[config.mk]
export PLATFORM = asap7
export DESIGN_NAME = nibble_sum_accum
export DESIGN_NICKNAME = d
export VERILOG_FILES = /design/src/rtl/nibble_sum_accum.sv
export SDC_FILE = /design/constraint.sdc
export NUM_CORES = 1
export LEC_CHECK = 0
export BUFFER_PORTS_ARGS = -buffer_cell BUFx2_ASAP7_75t_R
export CAP_MARGIN = 15
export CORE_MARGIN = 1
export CORE_UTILIZATION = 40
export CORNER = TC
export CTS_BUF_LIST = BUFx16f_ASAP7_75t_R
export DETAILED_ROUTE_END_ITERATION = 7
export GPL_TIMING_DRIVEN = 0
export HOLD_SLACK_MARGIN = 8.0
export PLACE_DENSITY = 0.74
export SLEW_MARGIN = 20
export SYNTH_ARGS = -nofsm -noshare
export SYNTH_HDL_FRONTEND = slang
export SYNTH_SLANG_ARGS = --single-unit
[constraint.sdc]
# times in ps, capacitances in fF
create_clock -name clk -period 360 [get_ports clk]
set_input_delay 18 -clock clk [delete_from_list [all_inputs] [get_ports clk]]
set_output_delay 18 -clock clk [all_outputs]
set_load 2 [all_outputs]
[src/rtl/nibble_sum_accum.sv]
// Saturating accumulator for the nibble-adder result.
// Synchronised add/clear strobes, sample counter, FULL and sticky SAT status.
module nibble_sum_accum #(
  parameter int ACC_W     = 8,
  parameter int CNT_W     = 4,
  parameter int MAX_COUNT = 15
) (
  input  logic             clk,
  input  logic             rst_n,
  input  logic             ena,
  input  logic [4:0]       sum_in,
  input  logic             add_raw,
  input  logic             clr_raw,
  output logic [ACC_W-1:0] acc_out,
  output logic [CNT_W-1:0] count_out,
  output logic             full,
  output logic             sat
);

  // state | meaning
  // IDLE  | no samples accepted, count == 0
  // ACCUM | 0 < count < MAX_COUNT
  // FULL  | count == MAX_COUNT, further adds ignored

  typedef enum logic [1:0] {
    IDLE  = 2'd0,
    ACCUM = 2'd1,
    FULL  = 2'd2
  } state_t;

  localparam logic [ACC_W-1:0] ACC_MAX = {ACC_W{1'b1}};
  localparam logic [CNT_W-1:0] CNT_MAX = CNT_W'(MAX_COUNT);

  state_t state, state_nxt;

  logic [2:0] add_sync, clr_sync;
  logic       add_pulse, clr_pulse;
  logic       add_act, clr_act;

  logic [ACC_W:0]   acc_sum;
  logic [CNT_W-1:0] count_inc;

  logic [ACC_W-1:0] acc_d;
  logic [CNT_W-1:0] count_d;
  logic             sat_d;
  logic             full_d;

  // Bit 0 = s1, bit 1 = s2, bit 2 = edge-history flop s3.
  always_ff @(posedge clk or negedge rst_n) begin
    if (!rst_n) begin
      add_sync <= 3'b000;
      clr_sync <= 3'b000;
    end else begin
      add_sync <= {add_sync[1:0], add_raw};
      clr_sync <= {clr_sync[1:0], clr_raw};
    end
  end

  assign add_pulse = add_sync[1] & ~add_sync[2];
  assign clr_pulse = clr_sync[1] & ~clr_sync[2];

  // Clear takes priority; a coincident add is dropped rather than deferred.
  assign clr_act = ena & clr_pulse;
  assign add_act = ena & add_pulse & ~clr_pulse;

  assign acc_sum   = {1'b0, acc_out} + {{(ACC_W-4){1'b0}}, sum_in};
  assign count_inc = count_out + 1'b1;

  always_ff @(posedge clk or negedge rst_n) begin
    if (!rst_n) begin
      state     <= IDLE;
      acc_out   <= '0;
      count_out <= '0;
      sat       <= 1'b0;
      full      <= 1'b0;
    end else begin
      state     <= state_nxt;
      acc_out   <= acc_d;
      count_out <= count_d;
      sat       <= sat_d;
      full      <= full_d;
    end
  end

  always_comb begin
    state_nxt = state;
    if (clr_act) begin
      state_nxt = IDLE;
    end else if (add_act) begin
      case (state)
        IDLE:    state_nxt = (CNT_MAX == 1) ? FULL : ACCUM;
        ACCUM:   state_nxt = (count_inc == CNT_MAX) ? FULL : ACCUM;
        FULL:    state_nxt = FULL;
        default: state_nxt = IDLE;
      endcase
    end
  end

  always_comb begin
    acc_d   = acc_out;
    count_d = count_out;
    sat_d   = sat;
    if (clr_act) begin
      acc_d   = '0;
      count_d = '0;
      sat_d   = 1'b0;
    end else if (add_act && state != FULL) begin
      count_d = count_inc;
      if (acc_sum > {1'b0, ACC_MAX}) begin
        acc_d = ACC_MAX;
        sat_d = 1'b1;
      end else begin
        acc_d = acc_sum[ACC_W-1:0];
      end
    end
    full_d = (state_nxt == FULL);
  end

endmodule

[asap7_excerpts/config.mk]
# From asap7/config.mk (excerpt)
# A value set with ?= is a default, which the design's own settings replace.
export DONT_USE_CELLS          = *x1p*_ASAP7* *xp*_ASAP7*
export DONT_USE_CELLS          += SDF* ICG*
export IO_PLACER_H             ?= M4
export IO_PLACER_V             ?= M5
export MIN_ROUTING_LAYER       ?= M2
export MIN_CLK_ROUTING_LAYER   ?= M4
export MAX_ROUTING_LAYER       ?= M7
[asap7_excerpts/tech.lef]
# From asap7/lef/asap7_tech_1x_201209.lef (excerpt)
LAYER M1
  TYPE ROUTING ;
  DIRECTION VERTICAL ;
  PITCH 0.036 ;
  WIDTH 0.018 ;
END M1
LAYER M2
  TYPE ROUTING ;
  DIRECTION HORIZONTAL ;
  WIDTH 0.018 ;
  PITCH 0.045 0.036 ;
END M2
LAYER M3
  TYPE ROUTING ;
  DIRECTION VERTICAL ;
  PITCH 0.036 ;
  WIDTH 0.018 ;
END M3
LAYER M4
  TYPE ROUTING ;
  DIRECTION HORIZONTAL ;
  PITCH 0.048 ;
  WIDTH 0.024 ;
END M4
LAYER M5
  TYPE ROUTING ;
  DIRECTION VERTICAL ;
  PITCH 0.048 ;
  WIDTH 0.024 ;
END M5
LAYER M6
  TYPE ROUTING ;
  DIRECTION HORIZONTAL ;
  PITCH 0.064 ;
  WIDTH 0.032 ;
END M6
LAYER M7
  TYPE ROUTING ;
  DIRECTION VERTICAL ;
  PITCH 0.064 ;
  WIDTH 0.032 ;
  TYPE ROUTING ;
  DIRECTION VERTICAL ;
END M7
# From asap7/lef/asap7sc7p5t_28_R_1x_220121a.lef (excerpt)
SITE asap7sc7p5t
  CLASS CORE ;
  SIZE 0.054 BY 0.270 ;
END asap7sc7p5t
[asap7_excerpts/setRC.tcl]
# From asap7/setRC.tcl (excerpt)
# Resistance in kohm and capacitance in fF, per um of wire. Final timing uses extracted values instead.
set_layer_rc -layer M2 -resistance 4.62311E-02 -capacitance 1.84542E-01
set_layer_rc -layer M3 -resistance 3.63251E-02 -capacitance 1.53955E-01
set_layer_rc -layer M4 -resistance 2.03083E-02 -capacitance 1.89434E-01
set_layer_rc -layer M5 -resistance 1.93005E-02 -capacitance 1.71593E-01
set_layer_rc -layer M6 -resistance 1.18619E-02 -capacitance 1.76146E-01
set_layer_rc -layer M7 -resistance 1.25311E-02 -capacitance 1.47030E-01
set_wire_rc -signal -resistance 3.23151E-02 -capacitance 1.73323E-01
set_wire_rc -clock -resistance 5.13971E-02 -capacitance 1.44549E-01
[asap7_excerpts/cells.lib]
/* Parts of the Liberty data used for synthesis and timing (excerpt, values as in the source). It
   holds, for a selection of cell families, the type with the most total area after synthesis (run
   1). It also covers part of the worst setup path after layout (run 1). Some of that path's arcs
   have their delay table, with only the index points near the path's slews and loads. Of an arc's
   conditions, only those that set its delay on the path are kept. Further tables are examples, with
   their first few index points only. Units and nominal conditions, the same in each file, are given
   once. Everything else is left out. */
/* asap7/lib/NLDM/asap7sc7p5t_AO_RVT_TT_nldm_211120.lib.gz */
library (asap7sc7p5t_AO_RVT_TT_nldm_211120) {
  delay_model : table_lookup;
  capacitive_load_unit (1,ff);
  leakage_power_unit : "1pW";
  time_unit : "1ps";
  voltage_unit : "1V";
  nom_temperature : 25;
  nom_voltage : 0.7;
  operating_conditions (PVT_0P7V_25C) {
    process : 1;
    temperature : 25;
    voltage : 0.7;
  }
  lu_table_template (delay_template_7x7_x1) {
    variable_1 : input_net_transition;
    variable_2 : total_output_net_capacitance;
  }
  cell (AO21x1_ASAP7_75t_R) {
    area : 0.08748;
    leakage_power () {
      value : 121.333;
    }
    pin (Y) {
      direction : output;
      function : "(A1 * A2) + (B)";
    }
    pin (A1) {
      direction : input;
      capacitance : 0.556025;
    }
    pin (A2) {
      direction : input;
      capacitance : 0.57002;
    }
    pin (B) {
      direction : input;
      capacitance : 0.570737;
    }
  }
  cell (AOI221x1_ASAP7_75t_R) {
    area : 0.20412;
    pin (Y) {
      direction : output;
      function : "(!A1 * !B1 * !C) + (!A1 * !B2 * !C) + (!A2 * !B1 * !C) + (!A2 * !B2 * !C)";
      timing () {
        related_pin : "B1";
        timing_sense : negative_unate;
        timing_type : combinational;
        when : "(A1 * !A2 * B2 * !C)";
        cell_fall (delay_template_7x7_x1) {
          index_1 ("10, 20, 40, 80");
          index_2 ("0.72, 1.44, 2.88, 5.76");
          values ( \
            "14.5512, 18.8702, 27.2103, 43.7194", \
            "17.6958, 22.0018, 30.4407, 46.8272", \
            "23.0594, 28.3183, 37.066, 53.6244", \
            "30.3744, 37.4575, 48.7752, 67.1471" \
          );
        }
      }
    }
    pin (A1) {
      direction : input;
      capacitance : 0.882277;
    }
    pin (A2) {
      direction : input;
      capacitance : 0.835462;
    }
    pin (B1) {
      direction : input;
      capacitance : 0.88196;
    }
    pin (B2) {
      direction : input;
      capacitance : 0.841105;
    }
    pin (C) {
      direction : input;
      capacitance : 0.869254;
    }
  }
}
/* asap7/lib/NLDM/asap7sc7p5t_INVBUF_RVT_TT_nldm_220122.lib.gz */
library (asap7sc7p5t_INVBUF_RVT_TT_nldm_211120) {
  lu_table_template (delay_template_7x7_x1) {
    variable_1 : input_net_transition;
    variable_2 : total_output_net_capacitance;
  }
  power_lut_template (power_template_7x7_x1) {
    variable_1 : input_transition_time;
    variable_2 : total_output_net_capacitance;
  }
  cell (INVx1_ASAP7_75t_R) {
    area : 0.04374;
    leakage_power () {
      value : 51.1588;
    }
    pin (Y) {
      direction : output;
      function : "!A";
      timing () {
        related_pin : "A";
        timing_sense : negative_unate;
        timing_type : combinational;
        cell_fall (delay_template_7x7_x1) {
          index_1 ("20, 40, 80");
          index_2 ("0.72, 1.44, 2.88");
          values ( \
            "10.1061, 13.3743, 18.4017", \
            "13.269, 17.8226, 24.5832", \
            "17.3575, 23.7179, 33.1966" \
          );
        }
      }
      internal_power () {
        related_pin : "A";
        rise_power (power_template_7x7_x1) {
          index_1 ("5, 10, 20");
          index_2 ("0.72, 1.44");
          values ( \
            "0.121576, 0.124757", \
            "0.116237, 0.119238", \
            "0.114365, 0.116262" \
          );
        }
      }
    }
    pin (A) {
      direction : input;
      capacitance : 0.619928;
    }
  }
}
/* asap7/lib/NLDM/asap7sc7p5t_OA_RVT_TT_nldm_211120.lib.gz */
library (asap7sc7p5t_OA_RVT_TT_nldm_211120) {
  lu_table_template (delay_template_7x7_x1) {
    variable_1 : input_net_transition;
    variable_2 : total_output_net_capacitance;
  }
  cell (OA211x2_ASAP7_75t_R) {
    area : 0.11664;
    pin (Y) {
      direction : output;
      function : "(A1 * B * C) + (A2 * B * C)";
      timing () {
        related_pin : "B";
        timing_sense : positive_unate;
        timing_type : combinational;
        when : "(A1 * A2 * C)";
        cell_fall (delay_template_7x7_x1) {
          index_1 ("10, 20");
          index_2 ("1.44, 2.88, 5.76");
          values ( \
            "36.8354, 40.8781, 47.2683", \
            "40.1358, 44.159, 50.5925" \
          );
        }
      }
    }
    pin (A1) {
      direction : input;
      capacitance : 0.488092;
    }
    pin (A2) {
      direction : input;
      capacitance : 0.516908;
    }
    pin (B) {
      direction : input;
      capacitance : 0.393812;
    }
    pin (C) {
      direction : input;
      capacitance : 0.404454;
    }
  }
}
/* asap7/lib/NLDM/asap7sc7p5t_SEQ_RVT_TT_nldm_220123.lib */
library (asap7sc7p5t_SEQ_RVT_TT_nldm_220123) {
  power_lut_template (passive_power_template_7x1) {
    variable_1 : input_transition_time;
  }
  cell (DFFASRHQNx1_ASAP7_75t_R) {
    area : 0.37908;
    leakage_power () {
      value : 288.555;
    }
    pin (QN) {
      direction : output;
      function : "IQN";
    }
    pin (CLK) {
      direction : input;
      capacitance : 0.462899;
      internal_power () {
        when : "(!D * !RESETN * !SETN * !QN)";
        rise_power (passive_power_template_7x1) {
          index_1 ("5, 10");
          values ( \
            "0.267014, 0.264108" \
          );
        }
      }
    }
    pin (D) {
      direction : input;
      capacitance : 0.561679;
    }
    pin (RESETN) {
      direction : input;
      capacitance : 0.73979;
    }
    pin (SETN) {
      direction : input;
      capacitance : 1.07945;
    }
    ff (IQN,IQNN) {
      clear : "!SETN";
      clocked_on : "CLK";
      next_state : "!D";
      preset : "!RESETN";
    }
  }
}
/* asap7/lib/NLDM/asap7sc7p5t_SIMPLE_RVT_TT_nldm_211120.lib.gz */
library (asap7sc7p5t_SIMPLE_RVT_TT_nldm_211120) {
  lu_table_template (delay_template_7x7_x1) {
    variable_1 : input_net_transition;
    variable_2 : total_output_net_capacitance;
  }
  cell (NAND2x2_ASAP7_75t_R) {
    area : 0.1458;
    pin (Y) {
      direction : output;
      function : "(!A) + (!B)";
      timing () {
        related_pin : "B";
        timing_sense : negative_unate;
        timing_type : combinational;
        cell_rise (delay_template_7x7_x1) {
          index_1 ("40, 80");
          index_2 ("1.44, 2.88");
          values ( \
            "17.9853, 22.6464", \
            "24.4276, 30.8978" \
          );
        }
      }
    }
    pin (A) {
      direction : input;
      capacitance : 1.92205;
    }
    pin (B) {
      direction : input;
      capacitance : 2.03952;
    }
  }
  cell (OR4x1_ASAP7_75t_R) {
    area : 0.10206;
    leakage_power () {
      value : 88.8269;
    }
    pin (Y) {
      direction : output;
      function : "(A) + (B) + (C) + (D)";
      timing () {
        related_pin : "C";
        timing_sense : positive_unate;
        timing_type : combinational;
        cell_fall (delay_template_7x7_x1) {
          index_1 ("10, 20, 40");
          index_2 ("0.72, 1.44");
          values ( \
            "37.0221, 41.0928", \
            "39.0437, 43.1296", \
            "42.902, 46.9748" \
          );
        }
      }
    }
    pin (A) {
      direction : input;
      capacitance : 0.596175;
    }
    pin (B) {
      direction : input;
      capacitance : 0.551855;
    }
    pin (C) {
      direction : input;
      capacitance : 0.547777;
    }
    pin (D) {
      direction : input;
      capacitance : 0.567232;
    }
  }
}
Cells and area after synthesis (run 1), for the excerpt's cell types
Instances and area: DFFASRHQNx1 (number 22, total area 8.340 um^2); INVx1 (number 21, total area 0.919 um^2); AO21x1 (number 9, total area 0.787 um^2); OR4x1 (number 6, total area 0.612 um^2); AOI221x1 (number 2, total area 0.408 um^2); OA211x2 (number 2, total area 0.233 um^2); NAND2x2 (number 1, total area 0.146 um^2); other types (24) (number 60, total area 6.663 um^2); all cells (number 123, total area 18.108 um^2).

Slew, load and delay along the final worst setup path (run 1)
Loads are pin plus wire capacitance. Wire resistance can move a delay away from a plain table lookup.

Kind: flip-flop to flip-flop. Launch clock arrival: 36.7 ps.

Arcs: DFFASRHQNx1 (arc CLK -> QN, edge in and out rise -> rise, wire delay to the input 0.0 ps, input transition 10.9 ps, fanout 3, output load 3.03 fF, cell delay 67.7 ps, arrival at the output 104.3 ps); INVx1 (arc A -> Y, edge in and out rise -> fall, wire delay to the input 0.1 ps, input transition 40.9 ps, fanout 3, output load 2.35 fF, cell delay 22.2 ps, arrival at the output 126.6 ps); NAND2x1 (arc A -> Y, edge in and out fall -> rise, wire delay to the input 0.2 ps, input transition 25.8 ps, fanout 1, output load 1.93 fF, cell delay 22.7 ps, arrival at the output 149.5 ps); FAx1 (arc A -> CON, edge in and out rise -> fall, wire delay to the input 0.2 ps, input transition 26.4 ps, fanout 3, output load 4.13 fF, cell delay 39.9 ps, arrival at the output 189.5 ps); NAND2x2 (arc B -> Y, edge in and out fall -> rise, wire delay to the input 0.6 ps, input transition 67.8 ps, fanout 1, output load 0.92 fF, cell delay 20.3 ps, arrival at the output 210.5 ps); AOI221x1 (arc B1 -> Y, edge in and out rise -> fall, wire delay to the input 0.1 ps, input transition 21.3 ps, fanout 3, output load 2.68 fF, cell delay 29.6 ps, arrival at the output 240.2 ps); OAI21x1 (arc A2 -> Y, edge in and out fall -> rise, wire delay to the input 0.1 ps, input transition 51.5 ps, fanout 4, output load 2.95 fF, cell delay 30.3 ps, arrival at the output 270.6 ps); AOI21x1 (arc A2 -> Y, edge in and out rise -> fall, wire delay to the input 0.3 ps, input transition 38.7 ps, fanout 6, output load 4.52 fF, cell delay 26.4 ps, arrival at the output 297.3 ps); OR4x1 (arc C -> Y, edge in and out fall -> fall, wire delay to the input 0.4 ps, input transition 37.8 ps, fanout 1, output load 0.52 fF, cell delay 41.4 ps, arrival at the output 339.0 ps); OA211x2 (arc B -> Y, edge in and out fall -> fall, wire delay to the input 0.0 ps, input transition 12.9 ps, fanout 1, output load 0.62 fF, cell delay 35.5 ps, arrival at the output 374.6 ps).

Arrival: 374.6 ps. Data required time: 391.0 ps. Path slack: 16.4 ps.

==> flow_metrics.py, run 1 <==
metrics = {
    "clock_tree": {
        "path_clk_slew_ps": 11,
        "clock-sinks": 22,
        "htreeDepth": 1,
        "cts_root_buffer": "BUFx16f",
        "cts_tree": "done",
        "clock_latency_ps": 37,
        "cts_buffer_depth": 2,
        "numCtsBuffers": 3,
        "cts_resized": 0,
    },
    "detailed_routing": {
        "drt_iter0_markers": 37,
        "avgViaCountPerCell": 5.781,
        "drc": 0,
        "routed-via-count": 1295,
        "dr.pass1.iters": 2,
        "postRouteAntennaNets": 0,
        "wirelength_microns": 320,
        "wl_per_cell_microns": 1.429,
    },
    "global_route": {
        "grt_max_degree": 23,
        "track_usage": 0.05434,
        "grt_first_pass_wirelength_microns": 539,
        "gr-total-overflow": 0,
        "first_global_vias": 1260,
    },
    "worst_setup_path": {
        "critPathMaxFanout": 6,
        "r2r_cells": 9,
        "reg2reg_slack_ps": 16,
        "worstSetupEndpointType": "flop",
        "required_ps": 391,
        "r2r-start": "acc_out[0]",
        "crit_arrival_ps": 375,
        "worst_setup_path_start_kind": "flop",
        "r2r_end": "acc_out[2]",
        "setup.worst_path.class": "reg2reg",
    },
    "placed_design": {
        "port_buffers": 22,
        "post-place-ws_ps": 6.497,
        "place_hpwl_microns": 250.2,
        "placed_cell_area_sq_um": 22.03,
        "gp_congestion": 0.4821,
    },
    "sta": {
        "fmax_mhz": 2910,
        "max_slew_margin": 0.7055,
        "rsz0062_at_grt": "false",
        "timing.final.crit_share": 0.9545,
        "finalHoldViolations": 0,
        "maxSlewViolCount": 0,
        "setup-tns-final_ps": 0,
        "setup_viol": 0,
        "skew_ps": 1.729,
        "worst_pin_slew_ps": 94.23,
        "finalCriticalPeriod_ps": 343.6,
        "setup_ws_ps": 16.36,
    },
    "power_and_ir_drop": {
        "totalPowerFinal_w": 0.0002063,
        "power_density_mw_per_mm2": 8772,
        "ir_drop_v": 0.002237,
        "leakage_nw": 15.96,
    },
    "synth": {
        "yosys_register_bits": 22,
        "synthArstFlopShare": 1.000,
        "yosys.area.top_type": "DFFASRHQNx1",
        "netlist_area_sq_um": 18.11,
        "ys_warn_count": 1,
        "ys_seq_area_frac": 0.4605,
        "synth_top_area_share": 0.4605,
        "netlist_instances": 123,
        "synth_cell_types": 31,
        "synthTopCellsByArea": "DFFASRHQNx1 46%, INVx1 5.1%, AO21x1 4.3%",
        "synthFlopType": "DFFASRHQNx1",
        "syn_area_per_cell_sq_um": 0.1472,
    },
    "cells_and_area": {
        "drive_above_1_share": 0.3068,
        "nets": 188,
        "multi_input_area_sq_um": 8.252,
        "fin_util": 0.5420,
        "syn_to_final_growth_pct": 29.87,
        "fin_area_sq_um": 23.52,
        "fill_cells": 241,
        "antenna_cells": 0,
        "seq_area_sq_um": 8.340,
    },
    "job": {
        "drv_cap": 0,
    },
    "floorplan": {
        "start_util": 0.4173,
        "die_h_microns": 8.728,
        "rows": 24,
        "die-area_sq_um": 76.18,
        "io_pins": 24,
        "die_w_microns": 8.728,
        "core_sq_um": 43.39,
    },
    "run_status": {
        "status": "complete, no violations",
    },
    "hold_path": {
        "holdCritPathClass": "in2async",
    },
}
[kinds of logic after synthesis]
group | count (synthesis) | synth area share
xor+xnor | 3 | 0.02657
flops | 22 | 0.4605
buf+inv | 28 | 0.08132
compound gates | 35 | 0.2415
simple gates | 32 | 0.1691
other cells | 1 | 0.002415
fa+ha+maj | 2 | 0.01852
[layout make-up]
class,instances,share of cell area
flip-flops and latches,22,0.3546
inverters,24,0.04650
well taps,48,0.05952
plain buffers,4,0.01612
repair buffers,28,0.08741
tie cells,22,0.04092
clock buffers,3,0.04092
multi-input cells,72,0.3509
clock inverters,1,0.003100
[power by group]
group	internal [W]	switching, W
Combinational	0.0000239	0.0000294
Clock	0.0000588	0.0000276
Sequential	0.0000592	0.00000732
[cells in the mapped netlist, types with 3 or more instances]
cell type	instances
INVx1	21
XNOR2x2	3
AO21x1	9
OA21x2	3
AND3x1	6
OAI21x1	5
AOI21x1	5
OR3x1	5
DFFASRHQNx1	22
AND2x2	3
INVx2	3
OR4x1	6
NAND2x1	6
AO22x1	3
[worst max-delay path by stage]
stage               slack [ps]    endpoint  depth (start not counted)        from
finish                      16  acc_out[2]                          9  acc_out[0]
global route                 3  acc_out[2]                          9  acc_out[0]
CTS                          5  acc_out[2]                          9  acc_out[0]
detailed placement           6  acc_out[2]                          9  acc_out[0]
global placement            10  acc_out[2]                          9  acc_out[0]
floorplan                   20  acc_out[2]                          9  acc_out[0]
[critical path, stage by stage (launching register included)]
cell	delay, ps
DFFASRHQNx1	68
INVx1	22
NAND2x1	23
FAx1	40
NAND2x2	20
AOI221x1	30
OAI21x1	30
AOI21x1	26
OR4x1	41
OA211x2	35
[state kept, by name, summed over array words and instances (netlist names)]
register   count
acc_out        8
add_sync       3
clr_sync       3
count_out      4
full           1
sat            1
state          2
[per-layer routing]
layer | vias to the layer above | wire, microns | share of wire | track usage
M1 | 501 | - | - | -
M2 | 712 | 112 | 0.35 | 0.1096
M3 | 62 | 169 | 0.53 | 0.1136
M4 | 20 | 25 | 0.078 | 0.01769
M5 | 0 | 13 | 0.041 | 0.02357
M6 | 0 | 0 | 0 | 0
M7 | - | 0 | 0 | 0
[per-stage QoR]
| step | hold WS (ps) | cells |
|---|---|---|
| after floorplan | -3.163 | 144 |
| after global routing | 13.54 | 224 |
| final | 10.08 | 224 |
| after detailed placement | 23.72 | 214 |
| after CTS | 10.83 | 223 |
| after global placement | 23.42 | 214 |
[what timing repair did]
item / in CTS / in global routing
setup buffers: 0 / 1
endpoints found under the setup margin: 0 / 2
endpoints found under the hold margin: 24 / 0
hold buffers: 5 / 0
[placed cells by master (no fill, tap or decap), types with 5 or more instances in the layout]
cell         instances
AO21x1               9
AOI21x1              5
OR3x1                5
BUFx2               29
OR4x1                6
OAI21x1              5
NAND2x1              6
TIEHIx1             22
DFFASRHQNx1         22
AND3x1               6
INVx1               21
No activity file was read; power rests on OpenSTA's default activity.
==> run 2: changes to the inputs <==
--- a/config.mk
+++ b/config.mk
@@ -7,7 +7,7 @@
 export LEC_CHECK = 0
 export BUFFER_PORTS_ARGS = -buffer_cell BUFx2_ASAP7_75t_R
 export CAP_MARGIN = 15
-export CORE_MARGIN = 1
+export CORE_MARGIN = 1.5
 export CORE_UTILIZATION = 40
 export CORNER = TC
 export CTS_BUF_LIST = BUFx16f_ASAP7_75t_R
==> flow_metrics.py, run 2 (same netlist as run 1, synthesis figures left out) <==
metrics = {
    "clock_tree": {
        "clock_latency_ps": 36,
        "cts_tree": "done",
        "cts_buffer_depth": 2,
        "cts_root_buffer": "BUFx16f",
        "path_clk_slew_ps": 11,
        "numCtsBuffers": 3,
        "htreeDepth": 1,
        "clock-sinks": 22,
    },
    "cells_and_area": {
        "layout_commonest_cell": "BUFx2",
        "drive_above_1_share": 0.3068,
        "antenna_cells": 0,
        "finalNonFillerCells": 224,
        "nets": 188,
        "syn_to_final_growth_pct": 29.87,
        "fin_util": 0.5420,
        "layout_common_cells": "29 x BUFx2, 22 x DFFASRHQNx1, 22 x TIEHIx1",
        "largest_reg_flops": 8,
        "largestRegisters": "acc_out: 8 flops, count_out: 4 flops",
        "regMostFlops": "acc_out",
    },
    "sta": {
        "setup_viol": 0,
        "skew_ps": 1.557,
        "rsz0062_at_grt": "false",
        "fmax_mhz": 2893,
        "finalHoldViolations": 0,
        "setup-tns-final_ps": 0,
        "finalCriticalPeriod_ps": 345.7,
        "worst_pin_slew_ps": 94.35,
        "timing.final.crit_share": 0.9603,
        "setup_ws_ps": 14.29,
        "worst_hold_slack_ps": 10.11,
        "maxSlewViolCount": 0,
        "max_slew_margin": 0.7052,
    },
    "placed_design": {
        "dp_cells": 214,
        "gp_congestion": 0.4779,
        "port_buffers": 22,
        "post-place-ws_ps": 5.332,
        "place_hpwl_microns": 271.8,
    },
    "power_and_ir_drop": {
        "leakage_nw": 15.96,
        "power_density_mw_per_mm2": 8811,
        "combPwrFrac": 0.260,
        "ir_drop_v": 0.003531,
        "swShare": 0.3150,
        "seqPwrFrac": 0.321,
        "p_int_w": 0.0001419,
        "p_switching_w": 0.00006527,
        "power_frac_clock": 0.420,
    },
    "run_status": {
        "status": "complete, no violations",
    },
    "worst_setup_path": {
        "cp.buffers_inverters": 1,
        "crit_arrival_ps": 365,
        "crit_start": "acc_out[0]",
        "worst_setup_path_start_kind": "flop",
        "r2r-start": "acc_out[0]",
        "setup.worst_path.class": "reg2reg",
        "required_ps": 379,
        "critPathMaxStageDelay_ps": 70,
        "path_delay_family": "simple AND/OR/NAND/NOR gates",
        "worstSetupEndpointType": "flop",
        "path_cells": "INVx1 > NAND2x1 > FAx1 > NOR2x1 > AOI221x1 > OAI21x1 > AOI21x1 > OR4x1 > AND4x1",
        "slowest_stage": "DFFASRHQNx1",
        "critPathMaxFanout": 6,
    },
    "detailed_routing": {
        "avgViaCountPerCell": 5.853,
        "dr.pass1.iters": 2,
        "postRouteAntennaNets": 0,
        "wl_per_cell_microns": 1.509,
        "routed-via-count": 1311,
        "drt_iter0_markers": 37,
        "drc": 0,
        "wl_m2_microns": 120,
        "wirelength_microns": 338,
        "wl_m4_microns": 20,
        "m3_wirelength_microns": 184,
    },
    "global_route": {
        "grt_max_degree": 23,
        "first_global_vias": 1306,
        "track_usage": 0.04413,
        "grt_first_pass_wirelength_microns": 567,
        "gr-total-overflow": 0,
    },
    "floorplan": {
        "start_util": 0.4173,
        "die_h_microns": 9.728,
        "die-area_sq_um": 94.63,
        "io_pins": 24,
        "die_w_microns": 9.728,
        "rows": 24,
        "core_sq_um": 43.39,
    },
    "job": {
        "drv_cap": 0,
    },
    "hold_path": {
        "holdCritPathClass": "in2async",
    },
}
==> run 2: layout make-up <==
type / count / area [sq um]
Buffer: 4 / 0.3791
Clock buffer: 3 / 0.9623
Clock inverter: 1 / 0.07290
Fill cell: 231 / 19.87
Inverter: 24 / 1.094
Multi-Input combinational cell: 72 / 8.252
Sequential cell: 22 / 8.340
Tap cell: 48 / 1.400
Tie cell: 22 / 0.9623
Timing Repair Buffer: 28 / 2.056
==> run 2: repair_timing <==
| action | 4_1_cts | 5_1_grt |
|---|---|---|
| setup buffers | 0 | 1 |
| endpoints found under the hold margin | 24 | 0 |
| endpoints found under the setup margin | 0 | 2 |
| gates resized for setup | 0 | 0 |
| hold buffers | 5 | 0 |
==> run 2: routing by layer <==
metal  track usage  share of wire  vias to the layer above
M7               0              0                        -
M6               0              0                        0
M5         0.01562          0.038                        0
M4         0.01551          0.059                       21
M3         0.09580           0.54                       55
M2         0.08555           0.36                      734
M1               -              -                      501
==> run 2: through the flow <==
stage | instance area (sq um) | power [W]
global placement | 22.03 | 0.0001180
CTS | 23.43 | 0.0002072
global route | 23.52 | 0.0002131
finish | 23.52 | 0.0002072
detailed placement | 22.03 | 0.0001194
floorplan | 19.03 | 0.0001058
==> run 2: final timing paths <==
| path | to | slack (ps) | cells past startpoint |
|---|---|---|---|
| max | acc_out[5] | 14 | 9 |
| min | clr_sync[0] | 10 | 2 |
| max reg2reg | acc_out[5] | 14 | 9 |
| min reg2reg | clr_sync[1] | 47 | 1 |
| max in group asynchronous | acc_out[7] | 328 | 2 |
| min in group clk | acc_out[0] | 15 | 3 |
==> run 2: worst reg2reg max path, stage delays in order (launching register included) <==
cell,delay (ps)
DFFASRHQNx1,70
INVx1,25
NAND2x1,16
FAx1,50
NOR2x1,25
AOI221x1,32
OAI21x1,24
AOI21x1,31
OR4x1,25
AND4x1,30
==> run 2: power by group through the flow <==
stage	registers, W	clock network [W]	logic, W
floorplan	0.0000663	0	0.0000394
global placement	0.0000670	0	0.0000511
detailed placement	0.0000674	0	0.0000520
CTS	0.0000665	0.0000876	0.0000532
global route	0.0000670	0.0000899	0.0000562
finish	0.0000665	0.0000869	0.0000538
==> run 3: changes to the inputs <==
--- a/config.mk
+++ b/config.mk
@@ -5,6 +5,7 @@
 export SDC_FILE = /design/constraint.sdc
 export NUM_CORES = 1
 export LEC_CHECK = 0
+export ABC_AREA = 1
 export BUFFER_PORTS_ARGS = -buffer_cell BUFx2_ASAP7_75t_R
 export CAP_MARGIN = 15
 export CORE_MARGIN = 1.5
@@ -14,8 +15,8 @@
 export DETAILED_ROUTE_END_ITERATION = 7
 export GPL_TIMING_DRIVEN = 0
 export HOLD_SLACK_MARGIN = 8.0
-export PLACE_DENSITY = 0.74
-export SLEW_MARGIN = 20
+export PLACE_DENSITY = 0.73
+export SLEW_MARGIN = 10
 export SYNTH_ARGS = -nofsm -noshare
 export SYNTH_HDL_FRONTEND = slang
 export SYNTH_SLANG_ARGS = --single-unit
==> flow_metrics.py, run 3 <==
metrics = {
    "synth": {
        "synth_comb_area_leader": "simple AND/OR/NAND/NOR gates",
        "syn_area_per_cell_sq_um": 0.1374,
        "synth_cell_types": 26,
        "yosys_register_bits": 22,
        "synth_xor_area_frac": 0.06023,
        "yosys.area_share.adder": 0.009582,
        "synth_compound_area_frac": 0.1656,
        "synth_top_area_share": 0.3915,
        "netlist_area_sq_um": 21.30,
        "synthTopCellsByArea": "DFFASRHQNx1 39%, NAND2x1 10%, AOI21x1 8.2%",
        "yosys.area_share.simple": 0.2854,
        "yosys-top-cells-count": "25 x NAND2x1, 22 x DFFASRHQNx1, 20 x INVx1",
        "ys_seq_area_frac": 0.3915,
        "yosysMostFrequentCell": "NAND2x1",
        "ys_warn_count": 1,
        "synthArstFlopShare": 1.000,
        "yosys.area.top_type": "DFFASRHQNx1",
        "synthFlopType": "DFFASRHQNx1",
        "netlist_instances": 155,
    },
    "placed_design": {
        "dp_cells": 251,
        "gp_congestion": 0.4831,
        "place_hpwl_microns": 270.3,
        "port_buffers": 23,
    },
    "worst_setup_path": {
        "crit_top_cell": "NAND2x2",
        "slowest_stage": "DFFASRHQNx1",
        "r2r_end": "acc_out[2]",
        "endpoint": "acc_out[2]",
        "reg2reg_slack_ps": 94,
        "worst_setup_path_start_kind": "flop",
        "path_cells": "INVx2 > NAND2x2 > FAx1 > NAND3x1 > AOI21x1 > NAND2x2 > NAND2x1",
        "critPathMaxStageDelay_ps": 67,
        "critPathMaxFanout": 6,
        "crit_arrival_ps": 284,
        "worstSetupEndpointType": "flop",
        "r2r-start": "acc_out[0]",
        "r2r_cells": 7,
        "setup.worst_path.class": "reg2reg",
        "required_ps": 378,
        "crit_start": "acc_out[0]",
    },
    "sta": {
        "setup-tns-final_ps": 0,
        "rsz0062_at_grt": "false",
        "fmax_mhz": 3756,
        "setup_viol": 0,
        "worst_pin_slew_ps": 96.79,
        "max_slew_margin": 0.6975,
        "finalHoldViolations": 0,
        "skew_ps": 1.844,
        "timing.final.crit_share": 0.7395,
        "maxSlewViolCount": 0,
        "finalCriticalPeriod_ps": 266.2,
    },
    "detailed_routing": {
        "drt_iter0_markers": 4,
        "drc": 0,
        "avgViaCountPerCell": 5.382,
        "wirelength_microns": 332,
        "postRouteAntennaNets": 0,
        "routed-via-count": 1394,
        "wl_m2_microns": 126,
        "wl_per_cell_microns": 1.282,
        "m3_wirelength_microns": 163,
        "dr.pass1.iters": 2,
        "wl_m4_microns": 27,
    },
    "clock_tree": {
        "numCtsBuffers": 3,
        "cts_resized": 0,
        "clock-sinks": 22,
        "cts_tree": "done",
        "cts_buffer_depth": 2,
        "clock_latency_ps": 36,
        "post-cts-setup-buffers": 0,
        "hold_buffers": 5,
        "cts_root_buffer": "BUFx16f",
        "htreeDepth": 1,
        "path_clk_slew_ps": 11,
    },
    "hold_path": {
        "holdCritPathClass": "in2async",
    },
    "global_route": {
        "first_global_vias": 1280,
        "gr-total-overflow": 0,
        "grt_max_degree": 23,
        "track_usage": 0.04002,
        "grt_first_pass_wirelength_microns": 565,
    },
    "cells_and_area": {
        "largestRegisters": "acc_out: 8 flops, count_out: 4 flops",
        "largest_reg_flops": 8,
        "drive_above_1_share": 0.3237,
        "fill_cells": 279,
        "layout_commonest_cell": "BUFx2",
        "layout_common_cells": "29 x BUFx2, 25 x NAND2x1, 22 x DFFASRHQNx1, 22 x TIEHIx1, 20 x INVx1",
        "syn_to_final_growth_pct": 25.53,
        "antenna_cells": 0,
        "fin_util": 0.5264,
        "finalNonFillerCells": 259,
        "regMostFlops": "acc_out",
        "nets": 220,
    },
    "power_and_ir_drop": {
        "leakage_nw": 18.82,
        "totalPowerFinal_w": 0.0002455,
        "ir_drop_v": 0.002478,
        "power_density_mw_per_mm2": 9182,
    },
    "floorplan": {
        "core_sq_um": 50.80,
        "start_util": 0.4193,
        "die-area_sq_um": 106.0,
        "die_w_microns": 10.30,
        "die_h_microns": 10.30,
        "rows": 26,
        "io_pins": 24,
    },
    "run_status": {
        "status": "complete, no violations",
    },
    "job": {
        "drv_cap": 0,
    },
}
## run 3: cell families after synthesis
kind of cell | after synthesis
and+or+nand+nor | 60
buffers and inverters | 33
AOI/OAI and AO/OA | 30
DFF | 22
xor gates and xnor gates | 8
adders and majority gates | 1
other | 1
## run 3: layout make-up
type / count / area [sq um] / share of cell area
inverters: 31 / 1.604 / 0.05998
flip-flops and latches: 22 / 8.340 / 0.3119
multi-input cells: 99 / 11.10 / 0.4149
well taps: 52 / 1.516 / 0.05671
tie cells: 22 / 0.9623 / 0.03599
plain buffers: 2 / 0.2187 / 0.008179
repair buffers: 28 / 2.041 / 0.07634
clock buffers: 3 / 0.9623 / 0.03599
## run 3: power breakdown
part	total [W]	internal, W	switching (W)	leakage (nW)
Clock	0.0000830	0.0000577	0.0000252	1.53
Combinational	0.0000896	0.0000362	0.0000534	13.8
Sequential	0.0000729	0.0000635	0.00000945	3.53
Total	0.000246	0.000157	0.0000881	18.8
## run 3: layer usage
| layer | GRT usage | share of wire |
|---|---|---|
| M2 | 0.08637 | 0.38 |
| M3 | 0.07798 | 0.49 |
| M4 | 0.01265 | 0.081 |
| M5 | 0.01808 | 0.045 |
| M6 | 0 | 0 |
| M7 | 0 | 0 |
## run 3: through the flow
step / setup WS [ps] / hold slack [ps] / instance area [sq um]
floorplan: 102.4 / -3.163 / 22.22
global placement: 90.04 / 23.39 / 25.41
detailed placement: 89.49 / 23.56 / 25.41
CTS: 93.44 / 11.80 / 26.74
global route: 81.10 / 14.02 / 26.74
finish: 93.78 / 9.169 / 26.74
## run 3: how the worst min path moves through the flow
stage,from,to,slack [ps]
after floorplan,rst_n,acc_out[0],-3
after global placement,clr_raw,clr_sync[0],23
after detailed placement,clr_raw,clr_sync[0],24
after CTS,rst_n,state[0],12
after global routing,rst_n,state[0],14
final,rst_n,state[0],9
## run 3: worst max-delay path: cells and delay by family (launching register included)
family	cells	cell delay [ps]
and+or+nand+nor	4	85
buffers and inverters	1	22
DFF	1	67
adders and majority gates	1	44
AOI/OAI and AO/OA	1	26
